File: config.mk
export PLATFORM = asap7
export DESIGN_NAME = wwd_display_driver
export DESIGN_NICKNAME = d
export VERILOG_FILES = /design/src/rtl/wwd_display_driver.sv
export SDC_FILE = /design/constraint.sdc
export NUM_CORES = 1
export LEC_CHECK = 0
export ABC_AREA = 1
export BUFFER_PORTS_ARGS = -buffer_cell BUFx2_ASAP7_75t_R
export CORE_MARGIN = 0.75
export CORE_UTILIZATION = 50
export CORNER = TC
export DETAILED_ROUTE_END_ITERATION = 8
export HOLD_SLACK_MARGIN = 3.0
export PLACE_DENSITY = 0.76
export REMOVE_ABC_BUFFERS = 1
export SYNTH_ARGS = -nofsm -noshare
export SYNTH_HDL_FRONTEND = slang
export SYNTH_SLANG_ARGS = --single-unit
export TNS_END_PERCENT = 20
File: constraint.sdc
# times in ps, capacitances in fF
create_clock -name clk -period 340 [get_ports clk]
set_input_delay 51 -clock clk [delete_from_list [all_inputs] [get_ports clk]]
set_output_delay 51 -clock clk [all_outputs]
set_load 5 [all_outputs]
File: src/rtl/wwd_display_driver.sv
// wwd_display_driver
//   Captures words written by the CPU WWD instruction, keeps a 4-deep history
//   and scans the selected word onto a 4-digit multiplexed 7-segment display.
//
// Ports
//   clk        : system clock (shared with the CPU)
//   reset_cpu  : synchronous active-high reset
//   data_in    : CPU output_port word
//   data_valid : one-cycle strobe qualifying data_in
//   pc_in      : CPU PC low byte, mirrored on led one cycle later
//   hold       : freeze capture, history and capture counter
//   show_hist  : 1 = display history entry, 0 = display live capture
//   hist_sel   : history index, 0 = most recent, 3 = oldest
//   seg        : segments {g,f,e,d,c,b,a}, active-low
//   dp         : decimal point, active-low
//   an         : digit enables, active-low, an[0] = rightmost digit
//   led        : registered pc_in
//   wwd_count  : accepted captures, saturating at 255
module wwd_display_driver #(
    parameter int unsigned SCAN_DIV = 50000
) (
    input  logic        clk,
    input  logic        reset_cpu,
    input  logic [15:0] data_in,
    input  logic        data_valid,
    input  logic [7:0]  pc_in,
    input  logic        hold,
    input  logic        show_hist,
    input  logic [1:0]  hist_sel,
    output logic [6:0]  seg,
    output logic        dp,
    output logic [3:0]  an,
    output logic [7:0]  led,
    output logic [7:0]  wwd_count
);

    localparam int unsigned DIV_W = $clog2(SCAN_DIV);
    localparam logic [DIV_W-1:0] DIV_MAX = DIV_W'(SCAN_DIV - 1);

    function automatic logic [6:0] hex7(input logic [3:0] n);
        case (n)
            4'h0: hex7 = 7'b1000000;
            4'h1: hex7 = 7'b1111001;
            4'h2: hex7 = 7'b0100100;
            4'h3: hex7 = 7'b0110000;
            4'h4: hex7 = 7'b0011001;
            4'h5: hex7 = 7'b0010010;
            4'h6: hex7 = 7'b0000010;
            4'h7: hex7 = 7'b1111000;
            4'h8: hex7 = 7'b0000000;
            4'h9: hex7 = 7'b0010000;
            4'hA: hex7 = 7'b0001000;
            4'hB: hex7 = 7'b0000011;
            4'hC: hex7 = 7'b1000110;
            4'hD: hex7 = 7'b0100001;
            4'hE: hex7 = 7'b0000110;
            default: hex7 = 7'b0001110;
        endcase
    endfunction

    logic [15:0]       cap_q, cap_d;
    logic [3:0][15:0]  hist_q, hist_d;
    logic [1:0]        wptr_q, wptr_d;
    logic [7:0]        cnt_q, cnt_d;
    logic [DIV_W-1:0]  div_q, div_d;
    logic [1:0]        idx_q, idx_d;
    logic [6:0]        seg_q, seg_d;
    logic              dp_q, dp_d;
    logic [3:0]        an_q, an_d;
    logic [7:0]        led_q;

    logic              accept;
    logic [1:0]        rd_idx;
    logic [15:0]       disp;
    logic [3:0]        nib;

    assign accept = data_valid & ~hold;
    // Write pointer sits one past the newest entry; 2-bit arithmetic wraps mod 4.
    assign rd_idx = wptr_q - 2'd1 - hist_sel;
    assign disp   = show_hist ? hist_q[rd_idx] : cap_q;
    assign nib    = disp[{idx_q, 2'b00} +: 4];

    always_comb begin
        cap_d  = cap_q;
        hist_d = hist_q;
        wptr_d = wptr_q;
        cnt_d  = cnt_q;
        div_d  = div_q;
        idx_d  = idx_q;

        if (accept) begin
            cap_d          = data_in;
            hist_d[wptr_q] = data_in;
            wptr_d         = wptr_q + 2'd1;
            if (cnt_q != 8'hFF) cnt_d = cnt_q + 8'd1;
        end

        // Digit index advances on the same edge the divider wraps.
        if (div_q == DIV_MAX) begin
            div_d = '0;
            idx_d = idx_q + 2'd1;
        end else begin
            div_d = div_q + DIV_W'(1);
        end

        // Display outputs reflect the current index/word, registered next edge.
        an_d  = ~(4'b0001 << idx_q);
        seg_d = hex7(nib);
        dp_d  = ~(show_hist && (idx_q == 2'd0));
    end

    always_ff @(posedge clk) begin
        if (reset_cpu) begin
            cap_q  <= '0;
            hist_q <= '0;
            wptr_q <= '0;
            cnt_q  <= '0;
            div_q  <= '0;
            idx_q  <= '0;
            seg_q  <= 7'b1111111;
            dp_q   <= 1'b1;
            an_q   <= 4'b1111;
            led_q  <= '0;
        end else begin
            cap_q  <= cap_d;
            hist_q <= hist_d;
            wptr_q <= wptr_d;
            cnt_q  <= cnt_d;
            div_q  <= div_d;
            idx_q  <= idx_d;
            seg_q  <= seg_d;
            dp_q   <= dp_d;
            an_q   <= an_d;
            led_q  <= pc_in;
        end
    end

    assign seg       = seg_q;
    assign dp        = dp_q;
    assign an        = an_q;
    assign led       = led_q;
    assign wwd_count = cnt_q;

endmodule

* After elaboration in Yosys (flattened, before gate mapping)
Memories as Yosys holds them, arrays and structs flattened. A register that Yosys moved wholly into a read port is not among the register bits.
Cells that the tools add are included.
** Storage, ports and cells
- Register bits after elaboration :: 121
- ROM bits :: 112
- Bits of input ports :: 31
- Output and inout bits :: 28
- Logic and storage cells :: 41
- Memories :: 1
** Operators by class
- Add/sub/neg operators :: 6
- Order comparisons :: 3
- Eq/ne operators :: 2
- Shift operators :: 2
- Multiplexer cells :: 6
- Bitwise gates (word level) :: 4
- Reduce and logical (&&, ||, !) cells :: 5
** Memories
- (name not given) :: depth 16, width 7, read ports 1, clocked after memory_dff 1, wr ports 0, RTL line 41 : case (n)
** Operators by type and width (count)
- $bwmux 64 :: 1
- $mux 16 :: 3
- $bmux 16 s2 :: 1
- $demux 16 s2 :: 1
- $add 16x1->16 const B :: 1
- $eq 16x16->1 const B :: 1
- $shiftx 16x5->4 :: 1
- $add 8x1->8 const B :: 1
- $ne 8x8->1 const B :: 1
- $lt 2x3->1 const B :: 2
- $add 2x1->2 const B :: 2
- $not 4->4 :: 1
- $shl 1x2->4 const A :: 1
- $ge 2x1->1 const B :: 1
- $logic_and 1x1->1 :: 2
- $logic_not 2->1 :: 1
- $not 1->1 :: 2
- $reduce_and 2->1 :: 1
- $reduce_or 2->1 :: 1
- $sub 2x1->2 const B :: 1
- $sub 2x2->2 :: 1
- $and 1x1->1 :: 1

* Longest topological paths before layout
Gate-level depths: netlist (run 1).
- Depth after elaboration :: 6
- Mapped depth :: 14
- Mapped depth without buffers :: 14

* Worst setup path after synthesis (run 1)
OpenSTA, ideal clock, no wires.
- Kind :: register -> register
- From :: register idx_q[1]
- To :: register seg_q[2] (netlist: seg[2])
- Setup time :: 21.6 ps
- Arrival :: 330.9 ps
- Data required time :: 318.4 ps
- Slack :: -12.5 ps
- Stages on the path, launching flop included :: 13
- Path buffers :: 0
- Period minus slack after synthesis :: 352.5 ps
- Path through :: DFFHQNx1 NOR2x1 INVx1 AOI21x1 NAND2x1 NAND2x1 NOR3x1 NOR2x1 OAI21x1 NOR2x1 INVx2 NAND2x1 NAND3x1
** Between the ends
- Longest elaborated chain between the ends :: 1
** Ends and longest elaborated chain
- start: declaration :: RTL line 66 : logic [1:0] idx_q, idx_d;
- start signal: assignment :: RTL line 130 : idx_q <= idx_d;
- $shiftx 16x5->4 :: RTL line 81 : assign nib = disp[{idx_q, 2'b00} +: 4];
- end: declaration :: RTL line 67 : logic [6:0] seg_q, seg_d;
No other way between the ends.
A chain may end at the register's enable or synchronous reset.

* Final worst setup path (run 1)
- From :: register wptr_q[0]
- To :: register seg_q[3] (netlist: seg[3])
** Between the ends
- Longest elaborated chain between the ends :: 6
** Ends and longest elaborated chain
- start: declaration :: RTL line 63 : logic [1:0] wptr_q, wptr_d;
- start signal: assignment :: RTL line 127 : wptr_q <= wptr_d;
- $sub 2x1->2 :: RTL line 79 : assign rd_idx = wptr_q - 2'd1 - hist_sel;
- $sub 2x2->2 :: RTL line 79
- $bmux 16 s2 :: RTL line 80 : assign disp = show_hist ? hist_q[rd_idx] : cap_q;
- $mux 16 (implied by the code) :: RTL line 80
- $mux 16 :: RTL line 80
- $shiftx 16x5->4 :: RTL line 81
No other way between the ends. The select of a mux whose other input is x is not followed.

==> metrics.txt, run 1 <==
Antenna Nets Post-Route=0; initial core utilization=0.509; Total Routed Length=approximately 1.8 mm; CTS root buffer=BUFx4; # setup viols final=7; DIE HEIGHT=between 15 and 20 um; Area Growth Syn to Fin=19.3%; Post-Layout Inst Area=about 110 sq um; Hold Path Origin=data_in[12]; max-cap violation count=0; Worst R2R Setup Slack=-11 ps; gpl congestion=0.578; violated checks=negative setup slack; outcome=finished, violations left; Fin. Hold Viols=0; n_diodes=0; CTS clk-pin slew, worst paths=roughly 15 ps; critical path's slowest cell=DFFHQNx1; Min-Delay Path Class=input port to flop; Worst slew margin=0.671; first-pass GRT wire length=2.87 mm; synthesized area per cell=0.121 sq um; worst r2r path cells=12; r2r startpoint=wptr_q[0]$_SDFFE_PP0P_; max frequency=between 2000 and 3000 MHz; Placed Instance Area=roughly 100 sq um; H-Tree Depth=4; dpl hpwl=~1.2 mm; clock buffer depth=2; clock sink total=128; Setup WS post-layout=-11.0 ps; sequential fraction of the synthesis area=0.398; share of cells above drive strength 1=0.330; Clock Latency Late Sink=86 ps; Period minus WS final=between 300 and 400 ps; FF/Latch Area=37.3 sq um; Buffers & Inverters on Critical Path=2; DR vias/cell=between 6 and 7; Final Max Tran Viols=0; remaining routing DRC violations=0; Mapped Cells=774; CTS tree=built; CP max FO=5; Syn Std Cell Area=between 90 and 100 sq um; CP delay by family, top=simple AND/OR/NAND/NOR gates; total CTS buffers=17; die width=roughly 15 um; most frequent CP cell=NAND2x1; die area=231 sq um; highest-count cells in the layout ignoring fill and taps=INVx1, NAND2x1, DFFHQNx1; crit path cell chain=XOR2x2 -> BUFx3 -> NOR2x1 -> NOR3x1 -> INVx1 -> NAND3x1 -> NAND2x1 -> AOI21x1 -> XOR2x2 -> NAND2x1 -> NAND2x1 -> NAND2x1; FP Rows=50; Tot GR Track Use=0.0971; I/O Buffers=58; r2r endpoint=seg[3]$_SDFF_PP1_; peak supply drop=4.07 mV; synth unique cells=28; Critical Path Start Type=flop; WP data required=about 400 ps; I/O pin count=59; RSZ-0062 raised after global routing=yes; post-synth top area cell=DFFHQNx1; footprint of the multi-input gates=46.8 sq um; total grt overflow=0; #FFs+latches synth=roughly 130; Fillers=about 1,000; Synth Warn #=1; hold depth=3; Yosys top cell area share=0.398; Synth area leaders=DFFHQNx1, NAND2x1, INVx1; Post-Route Skew=approximately 9 ps; Worst Hold Endpoint=cap_q[12]$_SDFFE_PP0P_; First-pass DRT Iterations=4; vias in the first global route=6,215; post-DR wirelength/cell=around 1.7 um; final net count=between 900 and 1,000; total power=between 1 and 1.5 mW; leading cell type in the layout, fill and taps excluded=INVx1; largest net degree at the start of global routing=53; via count=roughly 6,600; Setup CP Type=flop to flop; Pwr Density=11,200 mW/mm^2; leakage=103 nW; CP Capture Type=flop; 1st-iter DRT viols=~170; fin crit share=1.03; worst path arrival time=about 420 ps; core area=around 180 sq um; worst-margin pin slew=roughly 110 ps; CP max stage delay=67 ps
area by class of cell:
cell class | instances | area share
well taps | 100 | 0.0260
clock inverters | 2 | 0.00130
clock buffers | 29 | 0.0572
inverters | 150 | 0.0594
repair buffers | 140 | 0.105
multi-input cells | 460 | 0.418
flip-flops and latches | 128 | 0.333
metal layers:
metal | global-route usage | up-vias | wire, um
M7 | 0 | - | 0
M6 | 0 | 0 | 0
M5 | 0.0207 | 0 | 36
M4 | 0.0298 | 50 | 159
M3 | 0.192 | 323 | 837
M2 | 0.231 | 3517 | 725
M1 | - | 2703 | -
sequential cells by signal, summed over array words and instances, names as in the netlist, 2 cells and up:
register   count
idx_q          2
seg            7
wwd_count      8
cap_q         16
div_q         16
wptr_q         2
led            8
an             4
hist_q        64
repair_timing:
item,CTS,global route
hold buffers,25,4
cloned,1,0
hold endpoints to repair,21,4
setup buffers,2,0
gates resized for setup,2,2
pin swaps,2,2
endpoints found under the setup margin,7,7
power by group:
part | total, mW | internal [mW] | switching [mW]
Clock | 0.580 | 0.395 | 0.185
Sequential | 0.479 | 0.470 | 0.00873
Combinational | 0.192 | 0.0802 | 0.111
Total | 1.25 | 0.945 | 0.305
worst register-to-register path, delay by kind of cell, from the launching register on:
kind / cells / stage delay [ps]
buffers and inverters: 2 / 45
flip-flops: 1 / 67
XOR/XNOR: 2 / 90
AND/OR/NAND/NOR: 7 / 107
AO/OA/AOI/OAI: 1 / 26
cell usage after synthesis:
master      n
AND2x2     16
AND3x1     24
AND4x1      1
AND5x1      2
AO21x1     37
AOI211x1    2
AOI21x1    49
AOI22x1     7
BUFx12f     2
BUFx2      29
BUFx3       2
BUFx6f      3
DFFHQNx1  128
INVx1     146
INVx2       4
NAND2x1   144
NAND3x1    10
NOR2x1     38
NOR2x2      3
NOR3x1      5
OA211x2    49
OA21x2     44
OAI21x1    15
OR2x2       2
OR3x1       4
XNOR2x1     1
XNOR2x2     1
XOR2x2      6
worst max path at each step:
stage	to	start	cells after the start	slack, ps
CTS	seg[4]$_SDFF_PP1_	wptr_q[0]$_SDFFE_PP0P_	11	-11
global placement	seg[3]$_SDFF_PP1_	hist_sel[0]	13	-11
detailed placement	seg[3]$_SDFF_PP1_	hist_sel[0]	13	-12
finish	seg[3]$_SDFF_PP1_	wptr_q[0]$_SDFFE_PP0P_	12	-11
floorplan	seg[2]$_SDFF_PP1_	wptr_q[0]$_SDFFE_PP0P_	10	-89
global route	seg[5]$_SDFF_PP1_	wptr_q[0]$_SDFFE_PP0P_	13	-24
kinds of logic after synthesis:
logic type | after synthesis | synth area share
AOI/OAI and AO/OA | 203 | 0.237
xor gates and xnor gates | 8 | 0.0138
buffers and inverters | 186 | 0.105
DFF | 128 | 0.398
and+or+nand+nor | 249 | 0.246
through the flow:
step,hold WS (ps),worst slack [ps],utilization,std cells,setup TNS (ps)
2_1_floorplan,50.4,-88.8,-,738,-699
3_3_place_gp,52.0,-10.8,0.558,946,-58.9
3_5_place_dp,52.6,-11.8,0.558,946,-73.5
4_1_cts,3.09,-11.1,0.605,1005,-50.2
5_1_grt,3.24,-23.9,0.607,1009,-138
6_report,6.41,-11.0,0.607,1009,-56.0
Power figures use the tool's default switching activity.
==> run 2, diff against run 1 <==
- CORE_MARGIN: 0.75 -> 1
- CORE_UTILIZATION: 50 -> 44
- PLACE_DENSITY: 0.76 -> 0.69
==> metrics.txt, run 2 (synthesis results as in run 1) <==
outcome=finished, violations left; violated checks=negative setup slack; Worst slew margin=0.661 (-0.0102); core area=209 sq um (+13%); post-DR wirelength/cell=1.76 um (+0.78%); Clock Latency Late Sink=84 ps (-2 ps); Period minus WS final=350 ps (-0.708 ps); via count=6,544 (-0.74%); Worst R2R Setup Slack=-10 ps (about the same); M3 wire length=829 um (-0.96%); Pwr Density=10,800 mW/mm^2 (-3.2%); FP Rows=53 (+6.0%); highest-count cells in the layout ignoring fill and taps=INVx1, NAND2x1, DFFHQNx1; clock sink total=128 (unchanged); Tot GR Track Use=0.0808 (-0.0162); WHS=8.51 ps (+2.10 ps); fin crit share=1.03 (-0.00208); First-pass DRT Iterations=3 (-1); Critical Path Sink=seg[5]$_SDFF_PP1_; final net count=936 (+0.86%); n_diodes=0 (unchanged); Max Used Layer=M5; first-pass GRT wire length=2.90 mm (+1.4%); I/O pin count=59 (unchanged); Largest register FFs=64 (unchanged); M4 Wirelength=133 um (-16%); pre-CTS setup slack=-13.7 ps (-1.87 ps); DR vias/cell=6.39 (-2.2%); Largest regs=hist_q (64), cap_q (16), div_q (16); worst-margin pin slew=109 ps (+3.27 ps); CP startpoint=wptr_q[0]$_SDFFE_PP0P_; H-Tree Depth=4 (unchanged); Final Max Tran Viols=0 (unchanged); max frequency=2850 MHz (+0.20%); RSZ-0062 raised after global routing=yes; CP max FO=17 (+12); Fillers=1,130 (+13%); worst r2r path cells=12 (unchanged); remaining routing DRC violations=0 (unchanged); r2r endpoint=seg[5]$_SDFF_PP1_; gpl congestion=0.552 (-4.4%); CTS clk-pin slew, worst paths=15 ps (about the same); Critical Path Start Type=flop; Post-Route Skew=5.46 ps (-3.35 ps); die width=16.6 um (+9.2%); setup tns final=-45.5 ps (+10.5 ps); Fin. Hold Viols=0 (unchanged); WP data required=406 ps (-5 ps); DIE HEIGHT=16.6 um (+9.2%); Area Growth Syn to Fin=19.7%; peak supply drop=4.38 mV (+7.6%); share of cells above drive strength 1=0.338 (+0.00766); Setup WS post-layout=-10.3 ps (+0.708 ps); Min-Delay Path Class=input port to flop; leakage=103 nW (+0.12%); r2r startpoint=wptr_q[0]$_SDFFE_PP0P_; Setup CP Type=flop to flop; vias in the first global route=6,085 (-2.1%); Biggest register=hist_q; CTS tree=built; CP Capture Type=flop; total grt overflow=0 (unchanged); die area=276 sq um (+19%); I/O Buffers=58 (unchanged); initial core utilization=0.450 (-0.0591); clock buffer depth=2 (unchanged); 1st-iter DRT viols=100 (-42%); Total Routed Length=1.80 mm (+2.3%); max-cap violation count=0 (unchanged); M2 WL=792 um (+9.2%); # setup viols final=7 (unchanged); worst path arrival time=416 ps (-6 ps); total CTS buffers=17 (unchanged); CTS root buffer=BUFx4; dpl hpwl=1.25 mm (+2.2%); largest net degree at the start of global routing=45 (-15%); Antenna Nets Post-Route=0 (unchanged)
[run 2: cell count changes in the layout (fill, tap and decap cells not counted), sizes merged]
| cell | previous run | this run |
|---|---|---|
| BUF | 169 | 173 |
| INV | 152 | 157 |
[run 2: per-layer routing]
layer,vias up,global-route usage
M7,-,0
M2,3482,0.201
M3,295,0.152
M5,0,0.0179
M4,48,0.0248
M6,0,0
M1,2719,-
[run 2: where the power goes]
part / switching, mW / internal [mW] / leakage, nW / total, mW
combinational: 0.112 / 0.0835 / 65.8 / 0.196
sequential: 0.00877 / 0.470 / 28.4 / 0.479
clock: 0.197 / 0.342 / 8.93 / 0.540
[run 2: critical path, cell delays in order, from the launching register on]
cell	delay [ps]
DFFHQNx1	65
XOR2x2	51
BUFx6f	31
NOR2x1	16
AOI211x1	25
NOR2x1	21
NAND2x1	15
NAND2x1	11
AOI21x1	28
NOR2x2	22
NOR2x2	14
NAND2x1	12
NAND3x1	12
[run 2: final cells by class]
| type | count | area, sq um | share of cell area |
|---|---|---|---|
| well taps | 106 | 3.09 | 0.0275 |
| repair buffers | 148 | 12.4 | 0.110 |
| clock inverters | 7 | 0.656 | 0.00584 |
| clock buffers | 25 | 5.39 | 0.0480 |
| flip-flops and latches | 128 | 37.3 | 0.332 |
| multi-input cells | 460 | 46.9 | 0.417 |
| inverters | 150 | 6.65 | 0.0592 |
[run 2: how the worst min path moves through the flow]
| stage | from | endpoint | slack [ps] | cells past startpoint |
|---|---|---|---|---|
| after CTS | pc_in[6] | led[6]$_SDFF_PP0_ | 3 | 3 |
| after detailed placement | cap_q[1]$_SDFFE_PP0P_ | cap_q[1]$_SDFFE_PP0P_ | 53 | 1 |
| after global routing | data_in[1] | hist_q[49]$_SDFFE_PP0P_ | 4 | 3 |
| after global placement | hist_q[56]$_SDFFE_PP0P_ | hist_q[56]$_SDFFE_PP0P_ | 52 | 1 |
| after floorplan | hist_q[56]$_SDFFE_PP0P_ | hist_q[56]$_SDFFE_PP0P_ | 50 | 1 |
| final | data_in[4] | cap_q[4]$_SDFFE_PP0P_ | 9 | 3 |
[run 2: through the flow]
stage	total power, mW	util	cell area, sq um	instances
floorplan	0.626	-	90.6	738
global placement	0.677	0.496	104	958
detailed placement	0.677	0.496	104	958
CTS	1.22	0.537	112	1020
global route	1.24	0.539	112	1024
finish	1.21	0.539	112	1024
[run 2: repair_timing]
item                       4_1_cts  5_1_grt
gates cloned                     0        1
resized for setup                4        3
hold buffers                    28        1
setup buffers                    2        2
setup endpoints to repair        7        7
hold endpoints to repair        21        1
pin swaps                        5        4
==> run 3, diff against run 2 <==
- CELL_PAD_IN_SITES_DETAIL_PLACEMENT: default -> 1
- CELL_PAD_IN_SITES_GLOBAL_PLACEMENT: default -> 1
- CORE_UTILIZATION: 44 -> 43
- PLACE_DENSITY: 0.69 -> 0.81
==> metrics.txt, run 3 (synthesis results as in run 1) <==
outcome=finished, violations left; violated checks=negative setup slack; M3 wire length=925 um (+12%); Worst slew margin=0.636 (-0.0247); Buffers & Inverters on Critical Path=1 (unchanged); dpl hpwl=1.36 mm (+9.2%); Fin. Hold Viols=0 (unchanged); CP max stage delay=67 ps (about the same); First-pass DRT Iterations=3 (unchanged); leakage=103 nW (+0.11%); Largest register FFs=64 (unchanged); peak supply drop=3.22 mV (-26%); remaining routing DRC violations=0 (unchanged); clock sink total=128 (unchanged); total CTS buffers=17 (unchanged); core area=215 sq um (+3.0%); leading cell type in the layout, fill and taps excluded=INVx1; Biggest register=hist_q; Int Power=0.849 mW (-5.2%); GRT busiest layer=M2; Period minus WS final=351 ps (+1.12 ps); Total Routed Length=1.88 mm (+4.6%); largest net degree at the start of global routing=63 (+40%); switching share of power=0.278 (+0.0161); Setup CP Type=flop to flop; Min-Delay Path Class=input port to flop; worst path arrival time=417 ps (about the same); Final Max Tran Viols=0 (unchanged); max-cap violation count=0 (unchanged); Critical Path Start Type=flop; # setup viols final=7 (unchanged); CTS tree=built; clock buffer depth=2 (unchanged); Tot GR Track Use=0.0848 (+0.00396); sequential power share=0.407 (+0.013); highest-count cells in the layout ignoring fill and taps=INVx1, NAND2x1, DFFHQNx1; first-pass GRT wire length=3.09 mm (+6.3%); critical path's slowest cell=DFFHQNx1; share of cells above drive strength 1=0.337 (-0.000734); H-Tree Depth=4 (unchanged); CP Capture Type=flop; Antenna Nets Post-Route=0 (unchanged); max frequency=2850 MHz (-0.32%); fin crit share=1.03 (+0.00330); CTS root buffer=BUFx4; Gate power share=0.166 (+0.005); final net count=938 (+0.21%); total grt overflow=0 (unchanged); DR vias/cell=6.29 (-1.5%); Post-Layout Inst Area=112 sq um (-0.13%); initial core utilization=0.437 (-0.0132); global routing usage on M2=0.195 (-0.00630); M3 GRT Util=0.174 (+0.0223); fin util=0.522 (-0.0165); I/O Buffers=58 (unchanged); die width=16.8 um (+1.0%); post-DR wirelength/cell=1.83 um (+4.2%); worst-margin pin slew=117 ps (+7.92 ps); via count=6,471 (-1.1%); die area=281 sq um (+2.0%); M4 Wirelength=121 um (-9.0%); Placed Instance Area=104 sq um (+0.31%); I/O pin count=59 (unchanged); most frequent CP cell=NAND2x1; FP Rows=54 (+1.9%); CTS clk-pin slew, worst paths=15 ps (about the same); crit path cell chain=XOR2x2 -> BUFx12f -> AOI21x1 -> NAND2x1 -> NAND2x1 -> NOR2x1 -> NAND2x1 -> NAND2x1 -> AOI21x1 -> NOR2x2 -> NOR2x2 -> NAND2x1 -> NAND3x1; Worst R2R Setup Slack=-11 ps (about the same); Psw=0.327 mW (+2.9%); Area Growth Syn to Fin=19.5%; CP max FO=17 (unchanged); 1st-iter DRT viols=88 (-12%); WHS=7.90 ps (-0.613 ps); Pwr Density=10,500 mW/mm^2 (-3.0%); CP delay by family, top=simple AND/OR/NAND/NOR gates; M2 WL=797 um (+0.63%); Clock Latency Late Sink=86 ps (+2 ps); WP data required=405 ps (about the same); gpl congestion=0.563 (+2.0%); n_diodes=0 (unchanged); M4 global-route usage=0.0243 (-0.000425); Post-Route Skew=7.21 ps (+1.75 ps); DIE HEIGHT=16.8 um (+1.0%); pre-CTS setup slack=-11.1 ps (+2.63 ps); vias in the first global route=6,513 (+7.0%); Setup WS post-layout=-11.4 ps (-1.12 ps); Largest regs=hist_q (64), cap_q (16), div_q (16); RSZ-0062 raised after global routing=yes; clock power share=0.428 (-0.017)
## run 3: cell count changes in the layout (fill, tap and decap cells not counted), sizes merged
| cell | delta |
|---|---|
| INV | +6 |
| BUF | -4 |
## run 3: path summary, 6_finish.rpt
kind                                             start                       to  cells past startpoint
worst min-delay path                       data_in[11]  hist_q[59]$_SDFFE_PP0P_                      3
worst max register to register  wptr_q[0]$_SDFFE_PP0P_        seg[5]$_SDFF_PP1_                     13
worst max-delay path            wptr_q[0]$_SDFFE_PP0P_        seg[5]$_SDFF_PP1_                     13
worst min register to register   cap_q[0]$_SDFFE_PP0P_    cap_q[0]$_SDFFE_PP0P_                      1
## run 3: area by class of cell
type / instances / area [sq um]
Clock buffer: 20 / 4.45
Clock inverter: 12 / 1.15
Fill cell: 1549 / 103
Inverter: 150 / 6.68
Multi-Input combinational cell: 460 / 46.8
Sequential cell: 128 / 37.3
Tap cell: 108 / 3.15
Timing Repair Buffer: 149 / 12.7
Timing Repair inverter: 1 / 0.0437
## run 3: routing by layer
metal / part of all wire / vias to the layer above
M7: 0 / -
M6: 0 / 0
M5: 0.019 / 0
M4: 0.064 / 43
M3: 0.49 / 221
M2: 0.42 / 3484
M1: - / 2723
## run 3: worst register-to-register path: cells and delay by family (launching register included)
kind	cells	stage delay [ps]
flops	1	67
compound gates	2	52
xor+xnor	1	46
buf+inv	1	26
simple gates	9	142
## run 3: stage by stage
stage	TNS [ps]	cells	power (mW)
after floorplan	-699	738	0.626
after global placement	-35.1	963	0.677
after detailed placement	-64.8	963	0.679
after CTS	-24.0	1023	1.18
after global routing	-124	1028	1.21
final	-50.8	1028	1.18
## run 3: repair_timing
| item | in CTS | in global routing |
|---|---|---|
| setup endpoints to repair | 7 | 7 |
| setup buffers | 1 | 1 |
| gates resized for setup | 7 | 4 |
| pin swaps | 8 | 5 |
| hold buffers | 26 | 4 |
| hold endpoints to repair | 21 | 4 |
| gates cloned | 1 | 0 |
## run 3: power groups by stage
stage | Clock [mW] | Sequential [mW] | Combinational [mW]
finish | 0.503 | 0.478 | 0.195
global route | 0.525 | 0.478 | 0.205
CTS | 0.509 | 0.478 | 0.195
detailed placement | 0 | 0.492 | 0.186
global placement | 0 | 0.492 | 0.185
floorplan | 0 | 0.492 | 0.134
